==> src/rtl/pe_loader_pkg.sv <==
// Shared widths and helpers for the PE load initiator.
package pe_loader_pkg;

    localparam int INST_WIDTH = 32;
    localparam int DATA_WIDTH = 16;
    localparam int CPLX_WIDTH = DATA_WIDTH * 2;

    // Saturate a requested transfer count at the buffer depth.
    function automatic int unsigned clamp_cnt(input int unsigned cnt, input int unsigned limit);
        return (cnt > limit) ? limit : cnt;
    endfunction

endpackage

==> src/rtl/pe_loader_buf.sv <==
// Small register file: synchronous write, combinational read, storage not reset.
module pe_loader_buf #(
    parameter int WIDTH = 32,
    parameter int DEPTH = 8
) (
    input  logic                     clk,
    input  logic                     wr_en,
    input  logic [$clog2(DEPTH)-1:0] wr_addr,
    input  logic [WIDTH-1:0]         wr_data,
    input  logic [$clog2(DEPTH)-1:0] rd_addr,
    output logic [WIDTH-1:0]         rd_data
);

    logic [WIDTH-1:0] mem_q [DEPTH];

    // Storage update; contents survive reset on purpose.
    always_ff @(posedge clk) begin
        if (wr_en) begin
            mem_q[wr_addr] <= wr_data;
        end
    end

    assign rd_data = mem_q[rd_addr];

endmodule

==> src/rtl/pe_loader.sv <==
// PE load initiator: streams preloaded instructions, waits a fixed gap,
// then streams preloaded complex data words into one PE.
module pe_loader
    import pe_loader_pkg::*;
#(
    parameter int INST_DEPTH = 8,
    parameter int DATA_DEPTH = 16,
    parameter int GAP_CYCLES = 2,
    parameter int IAW        = $clog2(INST_DEPTH),
    parameter int DAW        = $clog2(DATA_DEPTH)
) (
    input  logic                  clk,
    input  logic                  rst,
    input  logic                  inst_wr_en,
    input  logic [IAW-1:0]        inst_wr_addr,
    input  logic [INST_WIDTH-1:0] inst_wr_data,
    input  logic                  data_wr_en,
    input  logic [DAW-1:0]        data_wr_addr,
    input  logic [CPLX_WIDTH-1:0] data_wr_data,
    input  logic                  start,
    input  logic [IAW:0]          inst_cnt,
    input  logic [DAW:0]          data_cnt,
    output logic                  inst_out_v,
    output logic [INST_WIDTH-1:0] inst_out,
    output logic                  dout_pe_v,
    output logic [CPLX_WIDTH-1:0] dout_pe,
    output logic                  busy,
    output logic                  done
);

    // state | meaning
    // IDLE  | waiting for start, buffers writable
    // INST  | one instruction word presented per cycle
    // GAP   | idle gap between instructions and data (down-counter)
    // DATA  | one data word presented per cycle
    // FIN   | done pulse, busy low, back to IDLE next cycle
    typedef enum logic [2:0] {
        IDLE = 3'd0,
        INST = 3'd1,
        GAP  = 3'd2,
        DATA = 3'd3,
        FIN  = 3'd4
    } state_e;

    localparam int XW = ((IAW > DAW) ? IAW : DAW) + 1;
    localparam int GW = (GAP_CYCLES < 2) ? 1 : $clog2(GAP_CYCLES);
    localparam logic [GW-1:0] GAP_LOAD = (GAP_CYCLES > 0) ? GW'(GAP_CYCLES - 1) : '0;

    state_e                state_q, state_d;
    logic [XW-1:0]         idx_q, idx_d;
    logic [GW-1:0]         gap_q, gap_d;
    logic [IAW:0]          n_q, n_d;
    logic [DAW:0]          m_q, m_d;
    logic                  inst_v_q, inst_v_d;
    logic [INST_WIDTH-1:0] inst_q, inst_d;
    logic                  data_v_q, data_v_d;
    logic [CPLX_WIDTH-1:0] data_q, data_d;
    logic                  busy_q, busy_d;
    logic                  done_q, done_d;

    logic [IAW:0]          start_n;
    logic [DAW:0]          start_m;
    logic                  inst_wr_ok, data_wr_ok;
    logic [IAW-1:0]        inst_rd_addr;
    logic [DAW-1:0]        data_rd_addr;
    logic [INST_WIDTH-1:0] inst_rd_data, inst_word;
    logic [CPLX_WIDTH-1:0] data_rd_data, data_word;
    logic                  to_inst, to_gap, to_data, to_fin;

    assign start_n = (IAW+1)'(clamp_cnt(32'(inst_cnt), 32'(INST_DEPTH)));
    assign start_m = (DAW+1)'(clamp_cnt(32'(data_cnt), 32'(DATA_DEPTH)));

    // Host writes only land while no sequence is running.
    assign inst_wr_ok = inst_wr_en & ~busy_q;
    assign data_wr_ok = data_wr_en & ~busy_q;

    // The first word of each phase is fetched from entry 0 before the phase starts.
    assign inst_rd_addr = (state_q == INST) ? idx_q[IAW-1:0] : '0;
    assign data_rd_addr = (state_q == DATA) ? idx_q[DAW-1:0] : '0;

    // Forward a same-cycle write so a start coincident with a write streams the new value.
    assign inst_word = (inst_wr_ok && (inst_wr_addr == inst_rd_addr)) ? inst_wr_data : inst_rd_data;
    assign data_word = (data_wr_ok && (data_wr_addr == data_rd_addr)) ? data_wr_data : data_rd_data;

    pe_loader_buf #(
        .WIDTH (INST_WIDTH),
        .DEPTH (INST_DEPTH)
    ) u_ibuf (
        .clk     (clk),
        .wr_en   (inst_wr_ok),
        .wr_addr (inst_wr_addr),
        .wr_data (inst_wr_data),
        .rd_addr (inst_rd_addr),
        .rd_data (inst_rd_data)
    );

    pe_loader_buf #(
        .WIDTH (CPLX_WIDTH),
        .DEPTH (DATA_DEPTH)
    ) u_dbuf (
        .clk     (clk),
        .wr_en   (data_wr_ok),
        .wr_addr (data_wr_addr),
        .wr_data (data_wr_data),
        .rd_addr (data_rd_addr),
        .rd_data (data_rd_data)
    );

    // Next-state and next-output decode; every output is computed one cycle ahead.
    always_comb begin
        state_d  = state_q;
        idx_d    = idx_q;
        gap_d    = gap_q;
        n_d      = n_q;
        m_d      = m_q;
        inst_v_d = 1'b0;
        inst_d   = '0;
        data_v_d = 1'b0;
        data_d   = '0;
        busy_d   = 1'b0;
        done_d   = 1'b0;
        to_inst  = 1'b0;
        to_gap   = 1'b0;
        to_data  = 1'b0;
        to_fin   = 1'b0;

        case (state_q)
            IDLE: begin
                if (start) begin
                    n_d = start_n;
                    m_d = start_m;
                    if (start_n != '0) begin
                        to_inst = 1'b1;
                    end else if (start_m != '0) begin
                        to_data = 1'b1;
                    end else begin
                        to_fin = 1'b1;
                    end
                end
            end
            INST: begin
                if (idx_q < XW'(n_q)) begin
                    to_inst = 1'b1;
                end else if (m_q == '0) begin
                    to_fin = 1'b1;
                end else if (GAP_CYCLES > 0) begin
                    to_gap = 1'b1;
                end else begin
                    to_data = 1'b1;
                end
            end
            GAP: begin
                if (gap_q == '0) begin
                    to_data = 1'b1;
                end else begin
                    gap_d  = gap_q - GW'(1);
                    busy_d = 1'b1;
                end
            end
            DATA: begin
                if (idx_q < XW'(m_q)) begin
                    to_data = 1'b1;
                end else begin
                    to_fin = 1'b1;
                end
            end
            FIN: begin
                state_d = IDLE;
            end
            default: begin
                state_d = IDLE;
            end
        endcase

        if (to_inst) begin
            state_d  = INST;
            busy_d   = 1'b1;
            inst_v_d = 1'b1;
            inst_d   = inst_word;
            idx_d    = (state_q == INST) ? idx_q + XW'(1) : XW'(1);
        end
        if (to_gap) begin
            state_d = GAP;
            busy_d  = 1'b1;
            gap_d   = GAP_LOAD;
            idx_d   = '0;
        end
        if (to_data) begin
            state_d  = DATA;
            busy_d   = 1'b1;
            data_v_d = 1'b1;
            data_d   = data_word;
            idx_d    = (state_q == DATA) ? idx_q + XW'(1) : XW'(1);
        end
        if (to_fin) begin
            state_d = FIN;
            done_d  = 1'b1;
            idx_d   = '0;
        end
    end

    // State, counters and registered outputs; reset clears outputs immediately.
    always_ff @(posedge clk or posedge rst) begin
        if (rst) begin
            state_q  <= IDLE;
            idx_q    <= '0;
            gap_q    <= '0;
            n_q      <= '0;
            m_q      <= '0;
            inst_v_q <= 1'b0;
            inst_q   <= '0;
            data_v_q <= 1'b0;
            data_q   <= '0;
            busy_q   <= 1'b0;
            done_q   <= 1'b0;
        end else begin
            state_q  <= state_d;
            idx_q    <= idx_d;
            gap_q    <= gap_d;
            n_q      <= n_d;
            m_q      <= m_d;
            inst_v_q <= inst_v_d;
            inst_q   <= inst_d;
            data_v_q <= data_v_d;
            data_q   <= data_d;
            busy_q   <= busy_d;
            done_q   <= done_d;
        end
    end

    assign inst_out_v = inst_v_q;
    assign inst_out   = inst_q;
    assign dout_pe_v  = data_v_q;
    assign dout_pe    = data_q;
    assign busy       = busy_q;
    assign done       = done_q;

endmodule

==> config.mk <==
export PLATFORM = asap7
export DESIGN_NAME = pe_loader
export DESIGN_NICKNAME = d
export VERILOG_FILES = /design/src/rtl/pe_loader_pkg.sv /design/src/rtl/pe_loader_buf.sv /design/src/rtl/pe_loader.sv
export SDC_FILE = /design/constraint.sdc
export NUM_CORES = 1
export LEC_CHECK = 0
export BUFFER_PORTS_ARGS = -buffer_cell BUFx2_ASAP7_75t_R
export CAP_MARGIN = 20
export CORE_MARGIN = 2
export CORE_UTILIZATION = 62
export CORNER = TC
export DETAILED_ROUTE_END_ITERATION = 6
export GPL_TIMING_DRIVEN = 0
export PLACE_DENSITY = 0.85
export SETUP_SLACK_MARGIN = 2.0
export SLEW_MARGIN = 40
export SYNTH_ARGS = -nofsm -noshare
export SYNTH_HDL_FRONTEND = slang
export SYNTH_SLANG_ARGS = --single-unit
export TNS_END_PERCENT = 1
==> constraint.sdc <==
# times in ps, capacitances in fF
create_clock -name clk -period 485 [get_ports clk]
set_input_delay 121.25 -clock clk [delete_from_list [all_inputs] [get_ports clk]]
set_output_delay 121.25 -clock clk [all_outputs]
set_load 2 [all_outputs]
---- Word-level counts from Yosys, hierarchy flattened ----
Memory sizes are Yosys's and may differ from the RTL's.
Index checks and enable logic that the tools add are counted.
word-level totals
  register bits ........................... 86
  bits in writable memories ............... 768
  output and inout port bits .............. 68
  memories kept ........................... 2
cells by class
  add/sub/neg operators ................... 2
  $lt $le $gt $ge ......................... 4
  equal/unequal tests ..................... 6
  multiplexer cells ....................... 54
  bitwise operators ....................... 3
  reductions and logical operators ........ 10
memory list
  memory        words  width  read ports  clocked after Yosys merged registers in  write ports  RTL line             RTL
  u_dbuf.mem_q  16     32     1           0                                        1            pe_loader_buf.sv:14  logic [WIDTH-1:0] mem_q [DEPTH];
  u_ibuf.mem_q  8      32     1           0                                        1            pe_loader_buf.sv:14
operators by type and width
  operator               number
  $mux W32               4
  $mux W5                7
  $mux W1                32
  $mux W3                6
  $mux W4                2
  $reduce_bool A4 Y1     2
  $eq A3 B2 Y1 const B   2
  $pmux W1 S3            2
  $add A5 B1 Y5 const B  1
  $gt A5 B5 Y1 const B   1
  $logic_not A5 Y1       1
  $lt A5 B4 Y1           1
  $lt A5 B5 Y1           1
  $ne A5 B1 Y1 const B   1
  $reduce_bool A5 Y1     1
  $eq A4 B4 Y1           1
  $gt A4 B4 Y1 const B   1
  $reduce_or A4 Y1       1
  $eq A3 B1 Y1 const B   1
  $eq A3 B3 Y1           1
  $logic_not A3 Y1       1
  $and A1 B1 Y1          2
  $logic_and A1 B1 Y1    2
  $pmux W1 S2            1
  4 further kinds        4

---- Longest topological paths before layout ----
Gate-level depths: netlist (run 1).
  word-level depth ........................ 10
  depth in mapped cells ................... 11

---- Modules after synthesis ----
From an unflattened synthesis (run 1), not the netlist that was laid out.
unflattened totals
  cell total of the unflattened synthesis .. 4493
  area total of the unflattened synthesis .. 580.036 um^2
by module, submodules not included
  module                   instances  cells each  area each (um^2)  seq. area each (um^2)
  pe_loader_buf at u_dbuf  1          2673        344.161           149.299
  pe_loader_buf at u_ibuf  1          1299        166.460           74.650
  pe_loader                1          521         69.415            32.601

---- Worst setup path after synthesis (run 1) ----
Ideal clock, no wire load.
  kind .................................... input -> register
  start ................................... input data_wr_addr[3]
  end ..................................... register data_q[10] (netlist: dout_pe[10])
  data arrival time ....................... 350.9 ps
  path slack .............................. 105.5 ps
  stages on the path ...................... 9
  path buffers ............................ 3
  cells stage by stage .................... BUFx2 > INVx1 > XNOR2x2 > NAND2x1 > OR5x1 > BUFx3 > AND3x2 > BUFx6f > AOI221x1
on the way
  cells in the longest elaborated chain, start to end .. 4
RTL lines
  item                  RTL line          RTL
  start, declared       pe_loader.sv:18   input logic [DAW-1:0] data_wr_addr,
  $eq A4 B4 Y1          pe_loader.sv:83   assign data_word = (data_wr_ok && (data_wr_addr == data_rd_addr)) ? data_wr_data : data_rd_data;
  $logic_and A1 B1 Y1   pe_loader.sv:83
  $mux W32              pe_loader.sv:83
  $mux W32              pe_loader.sv:188  if (to_data) begin
  net data_d[10]        pe_loader.sv:57   logic [CPLX_WIDTH-1:0] data_q, data_d;
  end signal, assigned  pe_loader.sv:225  data_q <= data_d;
  end, declared         pe_loader.sv:57
The timed path passes the listed nets, and every way through them passes these cells.
A chain may end at the register's enable or synchronous reset.

---- Final worst setup path (run 1) ----
  start ................................... register idx_q[1]
  end ..................................... register data_q[13] (netlist: dout_pe[13])
on the way
  cells in the longest elaborated chain, start to end .. 5
RTL lines
  item                                                  RTL line          RTL
  start, declared                                       pe_loader.sv:50   logic [XW-1:0] idx_q, idx_d;
  start signal, assigned                                pe_loader.sv:218  idx_q <= idx_d;
  branches (longest 4 deep; another with $lt A5 B5 Y1)  n/a
  $mux W32 *                                            pe_loader.sv:188
  net data_d[13]                                        pe_loader.sv:57
Mark *: on every way through the listed nets, which the timed path passes.

==> impl_metrics.json, run 1 <==
{
  "status": "finished, final reports clean",
  "gp_congestion": 0.627,
  "coreArea_sq_um": 876,
  "diodes": 0,
  "route.detailed.drc": 0,
  "p_clk_share_pct": 16.1,
  "max-vdd-ir-drop_uv": 6060,
  "cp-startpoint": "idx_q[1]",
  "pin_count": 153,
  "yosysSeqAreaShare_pct": 46.5,
  "overflow": 0,
  "cts_num_sinks": 854,
  "grt_util_all_layers_pct": 14.0,
  "worstHoldPathType": "input pin to asynchronous set/reset pin",
  "ys_ff_latch": 854,
  "min_period_ps": 456,
  "htree_num_levels": 2,
  "switchingPower_uw": 3120,
  "fp.dieW_microns": 33.8,
  "setup_viol": 0,
  "synth_cell_type_count": 39,
  "pwr-share-comb_pct": 37.7,
  "post_cts_resized": 0,
  "fin_setup_tns_ps": 0,
  "clock_skew_ps": 12.0,
  "die-area_sq_um": 1150,
  "ys_warn_count": 1,
  "num-nets-final": 4408,
  "period_share_pct": 94.0,
  "slew_headroom_pct": 65.9,
  "crit_fanout": 10,
  "holdBufCountCts": 0,
  "nFillCells": 4448,
  "route.antenna.remaining_nets": 0,
  "synth_area_per_cell_sq_um": 0.135,
  "p_leak_uw": 0.478,
  "cts.path.max_buffers": 3,
  "use_m4_pct": 3.70,
  "r2r-start": "idx_q[1]",
  "finalPower_uw": 9510,
  "fp.dieH_microns": 33.8,
  "async_flop_share_pct": 10.1,
  "grt_pass1_wl_mm": 20.4,
  "dp_hpwl_mm": 10.0,
  "cp.arrival_ps": 527,
  "layout-drive-gt1-share_pct": 19.4,
  "end_kind": "flop",
  "row_count": 109,
  "worst_slack_ps": 28.9,
  "power.density_nw_per_um2": 16100,
  "grt_max_degree": 36,
  "p_int_uw": 6390,
  "areaGrowthSynthToFinish_pct": 6.88,
  "fmax_ghz": 2.19,
  "tightest_slew_ps": 109,
  "grt_pass1_vias": 34900,
  "root_buffer": "BUFx8",
  "crit_type": "flop to flop",
  "initial_utilization_pct": 63.1,
  "hold_viol": 0,
  "p_sw_share_pct": 32.8,
  "ys.flop_type": "DFFHQNx1",
  "utilization_pct": 67.4,
  "clk_pin_slew_worst_paths_ps": 19,
  "maxSlewViolCount": 0,
  "cap_violations": 0,
  "vias": 40100,
  "place.port_buffers": 86,
  "top_usage_layer": "M2",
  "first_pass_iters": 5,
  "initialDrtViolationCount": 1252,
  "viasPerCell": 8.65,
  "cts_made_buffers": 45,
  "drt-wirelength-per-cell_microns": 3.02,
  "gr-usage-m2_pct": 31.4,
  "insertion_delay_ps": 106,
  "routed_wl_mm": 14.0,
  "crit_required_ps": 556,
  "worstSetupStartpointType": "flop",
  "rsz0062_at_grt": "no",
  "synth_area_sq_um": 552,
  "grt_util_m3_pct": 29.4,
  "cts_tree": "built",
  "dpl_worst_slack_ps": 47.0,
  "synth_cells": 4103,
  "cts_setup_buffers": 0,
  "power.share.sequential_pct": 46.2
}
## logic make-up (layout without fill, tap and decap cells)
family,Yosys count,in the layout,synth area share (%)
flops,854,854,46.5
buf+inv,636,808,7.47
simple gates,1155,1155,18.4
xor+xnor,7,7,0.206
compound gates,1450,1450,27.4
other cells,1,86,0.00792
## worst max-delay path, cell delays in order, from the launching register on
cell	delay [ps]
DFFASRHQNx1	83
INVx1	54
AND3x1	60
XNOR2x2	43
OR5x1	46
BUFx3	29
AND3x2	36
BUFx6f	30
AOI221x1	30
## registers in the layout, summed over array words and instances (netlist names)
name,flops
u_dbuf.mem_q,512
u_ibuf.mem_q,256
dout_pe,32
inst_out,32
idx_q,5
m_q,5
n_q,4
state_q,3
busy,1
done,1
dout_pe_v,1
gap_q,1
inst_out_v,1
## cells in the mapped netlist, types with 2 or more instances
cell type	n	share of area (%)
OAI21x1	34	0.72
AOI211x1	2	0.063
DFFHQNx1	768	41
AND2x4	2	0.053
AO22x1	4	0.095
AO32x1	32	0.68
BUFx6f	5	0.13
NAND2x1	79	1.3
AOI22x1	34	0.90
AOI221x1	32	1.2
XNOR2x2	6	0.17
AND5x1	2	0.042
AO21x1	941	15
OA211x2	99	2.1
AND3x1	129	2.0
NAND3x1	2	0.058
OA21x2	8	0.15
AND2x2	108	1.7
AO221x1	194	5.1
NOR2x1	773	12
OR2x2	3	0.048
INVx2	3	0.032
OR4x1	7	0.13
INVx1	194	1.5
AOI21x1	67	1.4
DFFASRHQNx1	86	5.9
AND4x1	7	0.13
BUFx2	418	5.5
OR3x1	38	0.60
OR5x1	2	0.042
BUFx3	16	0.25
## metrics by stage
| stage | cells | hold WS (ps) | cell area, sq um |
|---|---|---|---|
| after global routing | 4633 | 24.6 | 590 |
| after global placement | 4547 | 66.6 | 570 |
| after floorplan | 4188 | 64.5 | 556 |
| after CTS | 4633 | 26.7 | 590 |
| after detailed placement | 4549 | 66.8 | 571 |
| final | 4633 | 28.0 | 590 |
## power groups by stage
| stage | logic, uW | clock network (uW) | registers, uW |
|---|---|---|---|
| finish | 3590 | 1530 | 4390 |
| global route | 3710 | 1580 | 4440 |
| CTS | 3540 | 1520 | 4390 |
| detailed placement | 3520 | 0 | 4460 |
| global placement | 3480 | 0 | 4450 |
| floorplan | 3000 | 0 | 4390 |
## final cells by class
class / instances / area, sq um / share of cell area, %
sequential: 854 / 257 / 43.5
clock inverter: 11 / 0.919 / 0.156
tie: 86 / 3.76 / 0.637
tap: 273 / 7.96 / 1.35
buffer: 439 / 32.6 / 5.52
clock buffer: 73 / 18.5 / 3.13
multi-input combinational: 2612 / 254 / 43.1
inverter: 197 / 8.70 / 1.47
timing repair buffer: 88 / 6.91 / 1.17
## cell usage in the layout, fill, tap and decap left out, types with 3 or more instances in the layout
master,Yosys,routed
INVx1,194,194
BUFx4f,0,7
AND4x1,7,7
BUFx10,0,9
OAI21x1,34,34
DFFHQNx1,768,768
NOR2x1,773,773
AO221x1,194,194
XNOR2x2,6,6
BUFx6f,5,5
BUFx3,16,16
DFFASRHQNx1,86,86
INVx3,0,7
OA211x2,99,99
OR4x1,7,7
INVx2,3,3
OA21x2,8,8
OR2x2,3,3
BUFx2,418,512
AND2x2,108,108
AND3x1,129,129
TIEHIx1,1,86
AOI22x1,34,34
BUFx16f,0,44
OR3x1,38,38
AOI21x1,67,67
AOI221x1,32,32
AO22x1,4,4
AO21x1,941,941
BUFx8,0,5
AO32x1,32,32
NAND2x1,79,79
## worst paths after layout
kind / endpoint / slack (ps) / cells past startpoint
max in group asynchronous: dout_pe[14] / 354 / 3
min in group clk: u_ibuf.mem_q[5][8] / 50 / 2
worst max-delay path: dout_pe[13] / 29 / 8
worst min-delay path: inst_out[5] / 28 / 2
worst max register to register: dout_pe[13] / 29 / 8
worst min register to register: gap_q / 67 / 2
## per-layer routing
layer | vias to the layer above | routed length [microns] | part of all wire (%)
M1 | 14400 | - | -
M2 | 21700 | 4400 | 31
M3 | 3600 | 6850 | 49
M4 | 413 | 2160 | 15
M5 | 12 | 591 | 4.2
M6 | 0 | 9 | 0.064
M7 | - | 0 | 0
Power figures use the tool's default switching activity.
==> run 2: changes to the inputs <==
ABC_AREA = 1   (was unset)
PLACE_DENSITY = 0.84   (was 0.85)
==> run 2 against run 1 <==
Against the previous run: total power up 16%; area after synthesis increased by 9.1%; final cell count up 13%; sequential power is 8.9% higher; count of clock-buffer cells in the layout down 2; synthesized cell count grew 14%; cell area is 8.5% higher; critical path type unchanged; largest power group unchanged.
==> impl_metrics.json, run 2 <==
{
  "synth-compound-area-share_pct": 32.1,
  "cts_tree": "built",
  "clk_pin_slew_worst_paths_ps": 19,
  "ys_ff_latch": 854,
  "yosysMostFrequentCell": "AO21x1",
  "clock_skew_ps": 12.2,
  "power.density_nw_per_um2": 17200,
  "fmax_ghz": 2.40,
  "rsz0062_at_grt": "no",
  "synth-xor-area-share_pct": 0.213,
  "hold_viol": 0,
  "stdcell_count": 5231,
  "most-common-layout-cells": "AO21x1, NOR2x1, DFFHQNx1",
  "vias": 42500,
  "synth_area_sq_um": 602,
  "yosys-top-cells-count": "AO21x1, NOR2x1, DFFHQNx1",
  "slowest_delay_ps": 83,
  "maxSlewViolCount": 0,
  "route.detailed.drc": 0,
  "route.antenna.remaining_nets": 0,
  "cts_made_buffers": 45,
  "utilization_pct": 66.9,
  "synth_top_area_share_pct": 37.2,
  "crit_buf_inv": 3,
  "overflow": 0,
  "dp_hpwl_mm": 10.7,
  "holdBufCountCts": 0,
  "synth_cell_type_count": 32,
  "critPathSlowestCell": "DFFASRHQNx1",
  "crit_type": "flop to flop",
  "root_buffer": "BUFx8",
  "min_period_ps": 417,
  "routed_wl_mm": 14.8,
  "diodes": 0,
  "worstHoldPathType": "input pin to asynchronous set/reset pin",
  "synth_area_per_cell_sq_um": 0.128,
  "row_count": 114,
  "areaGrowthSynthToFinish_pct": 6.28,
  "synth-adder-area-share_pct": 0,
  "worstSetupStartpointType": "flop",
  "yosysSeqAreaShare_pct": 42.6,
  "end_kind": "flop",
  "fp.dieW_microns": 35.2,
  "status": "finished, final reports clean",
  "initial_utilization_pct": 62.9,
  "reg.largest.list": "u_dbuf.mem_q x512, u_ibuf.mem_q x256",
  "final_common_cell": "AO21x1",
  "synth_cells": 4690,
  "grt_pass1_vias": 37700,
  "hold_ws_ps": 26.7,
  "initialDrtViolationCount": 975,
  "slew_headroom_pct": 66.5,
  "setup_viol": 0,
  "insertion_delay_ps": 107,
  "cts_num_sinks": 854,
  "cp.arrival_ps": 496,
  "layout-drive-gt1-share_pct": 13.9,
  "p_leak_uw": 0.501,
  "place.port_buffers": 86,
  "first_pass_iters": 6,
  "gp_congestion": 0.610,
  "fp.dieH_microns": 35.2,
  "cap_violations": 0,
  "cts.path.max_buffers": 3,
  "dp.cells": 5149,
  "period_share_pct": 86.1,
  "post_cts_resized": 0,
  "htree_num_levels": 2,
  "viasPerCell": 8.13,
  "crit_required_ps": 564,
  "synth_comb_area_leader": "compound AO/OA/AOI/OAI gates",
  "grt_util_all_layers_pct": 14.0,
  "cts_setup_buffers": 0,
  "crit_fanout": 10,
  "pin_count": 153,
  "synth_area_leader_cell": "DFFHQNx1",
  "fin_setup_tns_ps": 0,
  "finalPower_uw": 11000,
  "nFillCells": 4926,
  "largest_reg_flops": 512,
  "ys_warn_count": 1,
  "path_cells": "INVx1 > AND3x1 > BUFx3 > NAND2x1 > XOR2x2 > NOR2x1 > NAND3x1 > BUFx2 > OAI21x1 > AOI21x1",
  "top_register": "u_dbuf.mem_q",
  "die-area_sq_um": 1240,
  "reg2reg_slack_ps": 68,
  "async_flop_share_pct": 10.1,
  "tightest_slew_ps": 107,
  "ys.flop_type": "DFFHQNx1",
  "grt_max_degree": 35,
  "coreArea_sq_um": 957,
  "num-nets-final": 4995,
  "yosys.area_share.simple_pct": 16.6,
  "max-vdd-ir-drop_uv": 6170,
  "drt-wirelength-per-cell_microns": 2.83,
  "grt_pass1_wl_mm": 21.9,
  "path_delay_family": "simple AND/OR/NAND/NOR gates",
  "synth_area_leaders": "DFFHQNx1, AO21x1, NOR2x1"
}
run 2: power breakdown:
part | internal, uW | switching [uW] | leakage, uW
Sequential | 3970 | 811 | 0.189
Combinational | 2160 | 2570 | 0.284
Clock | 747 | 740 | 0.0278
run 2: final cells by class:
cell class              instances  area, sq um  share of cell area (%)
tie cells                      86         3.76                   0.588
inverters                     367         16.2                    2.53
plain buffers                 454         34.9                    5.44
multi-input cells            3014          295                    46.0
flip-flops and latches        854          257                    40.1
well taps                     286         8.34                    1.30
clock inverters                11         1.55                   0.241
repair buffers                 88         6.91                    1.08
clock buffers                  71         17.3                    2.70
run 2: worst reg2reg max path: stages, from the launching register on:
cell,delay [ps]
DFFASRHQNx1,83
INVx1,18
AND3x1,26
BUFx3,26
NAND2x1,28
XOR2x2,47
NOR2x1,16
NAND3x1,45
BUFx2,60
OAI21x1,21
AOI21x1,23
run 2: metrics by stage:
stage               setup slack [ps]  area, sq um
floorplan                        129          606
global placement               -2.13          621
detailed placement              68.4          621
CTS                             74.2          640
global route                    61.0          640
finish                          67.5          640
run 2: path summary, 6_finish.rpt:
kind | start | end | depth (start not counted)
min in group clk | data_cnt[1] | m_q[1] | 2
worst max-delay path | state_q[0] | dout_pe[1] | 10
worst min register to register | gap_q | gap_q | 1
worst min-delay path | rst | dout_pe[8] | 2
worst max register to register | state_q[0] | dout_pe[1] | 10
max in group asynchronous | rst | idx_q[1] | 3
run 2: metal layers:
layer | up-vias | wire, microns | GRT usage [%]
M1 | 15700 | - | -
M2 | 23300 | 5000 | 32.3
M6 | 0 | 3 | 0
M3 | 3278 | 7310 | 29.2
M4 | 292 | 2090 | 4.16
M7 | - | 0 | 0
M5 | 4 | 407 | 2.51
run 2: kinds of logic (layout without fill, tap and decap cells):
logic type / Yosys count / in the layout
buf+inv: 821 / 991
simple gates: 1134 / 1134
compound gates: 1872 / 1872
other cells: 1 / 86
flops: 854 / 854
xor+xnor: 8 / 8
==> run 3: changes to the inputs <==
BUFFER_PORTS_ARGS = -buffer_cell BUFx4_ASAP7_75t_R   (was -buffer_cell BUFx2_ASAP7_75t_R)
CORE_UTILIZATION = 60   (was 62)
PLACE_DENSITY = 0.82   (was 0.84)
==> run 3 against run 2 <==
Against the previous run: clock power up 7%; sequential share of layout area down 0.27 points; clock skew up 0.64 ps; final cell count up 0.17%; total power up 1.1%; hold slack better by 6.5 ps; non-clock buffer count unchanged; flip-flop and latch count unchanged; critical path type unchanged; largest cell class unchanged.
==> impl_metrics.json, run 3 (synthesis results as in run 2) <==
{
  "status": "finished, final reports clean",
  "cts_setup_buffers": 0,
  "row_count": 116,
  "crit_fanout": 10,
  "top_register": "u_dbuf.mem_q",
  "root_buffer": "BUFx8",
  "top_usage_layer": "M2",
  "placed_area_sq_um": 624,
  "rsz0062_at_grt": "no",
  "route.antenna.remaining_nets": 0,
  "cts_tree": "built",
  "power.density_nw_per_um2": 17300,
  "cts_made_buffers": 46,
  "max-vdd-ir-drop_uv": 5750,
  "worstHoldPathType": "input pin to asynchronous set/reset pin",
  "place.port_buffers": 86,
  "final_common_cell": "AO21x1",
  "diodes": 0,
  "hold_ws_ps": 33.1,
  "finalPower_uw": 11100,
  "period_share_pct": 86.5,
  "drt-wirelength-per-cell_microns": 2.83,
  "fin_area_sq_um": 645,
  "fin_setup_tns_ps": 0,
  "fmax_ghz": 2.38,
  "crit_type": "flop to flop",
  "reg.largest.list": "u_dbuf.mem_q x512, u_ibuf.mem_q x256",
  "insertion_delay_ps": 110,
  "areaGrowthSynthToFinish_pct": 7.00,
  "clock_skew_ps": 12.9,
  "worstSetupStartpointType": "flop",
  "pin_count": 153,
  "tightest_slew_ps": 122,
  "crit_required_ps": 563,
  "initial_utilization_pct": 60.9,
  "route.detailed.drc": 0,
  "min_period_ps": 419,
  "most-common-layout-cells": "AO21x1, NOR2x1, DFFHQNx1",
  "holdBufCountCts": 0,
  "cts_num_sinks": 854,
  "layout-drive-gt1-share_pct": 14.0,
  "dpl_worst_slack_ps": 71.7,
  "routed_wl_mm": 14.8,
  "setup_viol": 0,
  "largest_reg_flops": 512,
  "first_pass_iters": 4,
  "maxSlewViolCount": 0,
  "end_kind": "flop",
  "viasPerCell": 8.10,
  "fp.dieH_microns": 35.7,
  "grt_pass1_vias": 37000,
  "hold_viol": 0,
  "grt_max_degree": 35,
  "htree_num_levels": 2,
  "coreArea_sq_um": 989,
  "vias": 42500,
  "slew_headroom_pct": 61.8,
  "dp_hpwl_mm": 10.8,
  "p_leak_uw": 0.510,
  "cap_violations": 0,
  "initialDrtViolationCount": 819,
  "r2r_cells": 10,
  "nFillCells": 5061,
  "gp_congestion": 0.608,
  "gr-usage-m2_pct": 32.6,
  "grt_pass1_wl_mm": 21.7,
  "fp.dieW_microns": 35.7,
  "grt_util_all_layers_pct": 13.6,
  "cp.arrival_ps": 497,
  "worst_slack_ps": 65.7,
  "post_cts_resized": 0,
  "die-area_sq_um": 1270,
  "clk_pin_slew_worst_paths_ps": 18,
  "use_m4_pct": 4.26,
  "cts.path.max_buffers": 3,
  "overflow": 0,
  "num-nets-final": 4996,
  "grt_util_m3_pct": 27.1
}
run 3: metal layers:
metal	vias up	share of wire (%)	wire length, microns
M4	261	15	2170
M5	6	2.5	370
M2	23300	35	5220
M7	-	0	0
M1	15700	-	-
M3	3170	48	7050
M6	0	0.027	4
run 3: worst paths after layout:
| kind | slack [ps] | startpoint | end |
|---|---|---|---|
| setup / recovery | 66 | state_q[0] | dout_pe[1] |
| hold / removal | 33 | rst | inst_out[6] |
| setup reg to reg | 66 | state_q[0] | dout_pe[1] |
| hold reg to reg | 62 | gap_q | gap_q |
| max in group asynchronous | 355 | rst | idx_q[0] |
| min in group clk | 41 | data_cnt[1] | m_q[1] |
run 3: through the flow:
step,utilization (%),instances
5_1_grt,65.1,5240
2_1_floorplan,-,4775
3_3_place_gp,63.0,5152
4_1_cts,65.1,5240
6_report,65.1,5240
3_5_place_dp,63.1,5154
run 3: worst max-delay path, stage by stage (launching register included):
cell	delay [ps]
DFFASRHQNx1	81
INVx1	17
AND3x1	26
BUFx3	26
NAND2x2	23
XOR2x2	41
NOR2x1	14
NAND3x1	45
BUFx2	61
OAI21x1	21
AOI21x1	25
run 3: layout make-up:
| class | instances | area [sq um] | share of cell area (%) |
|---|---|---|---|
| Clock inverter | 15 | 1.74 | 0.269 |
| Buffer | 454 | 34.9 | 5.41 |
| Sequential cell | 854 | 257 | 39.8 |
| Inverter | 367 | 16.2 | 2.51 |
| Clock buffer | 71 | 18.7 | 2.91 |
| Multi-Input combinational cell | 3014 | 295 | 45.7 |
| Tap cell | 291 | 8.49 | 1.32 |
| Tie cell | 86 | 3.76 | 0.584 |
| Timing Repair Buffer | 88 | 9.42 | 1.46 |
run 3: report_power, final:
part / internal, uW / total, uW / switching (uW)
sequential: 3970 / 4780 / 809
clock: 829 / 1590 / 761
combinational: 2190 / 4750 / 2560
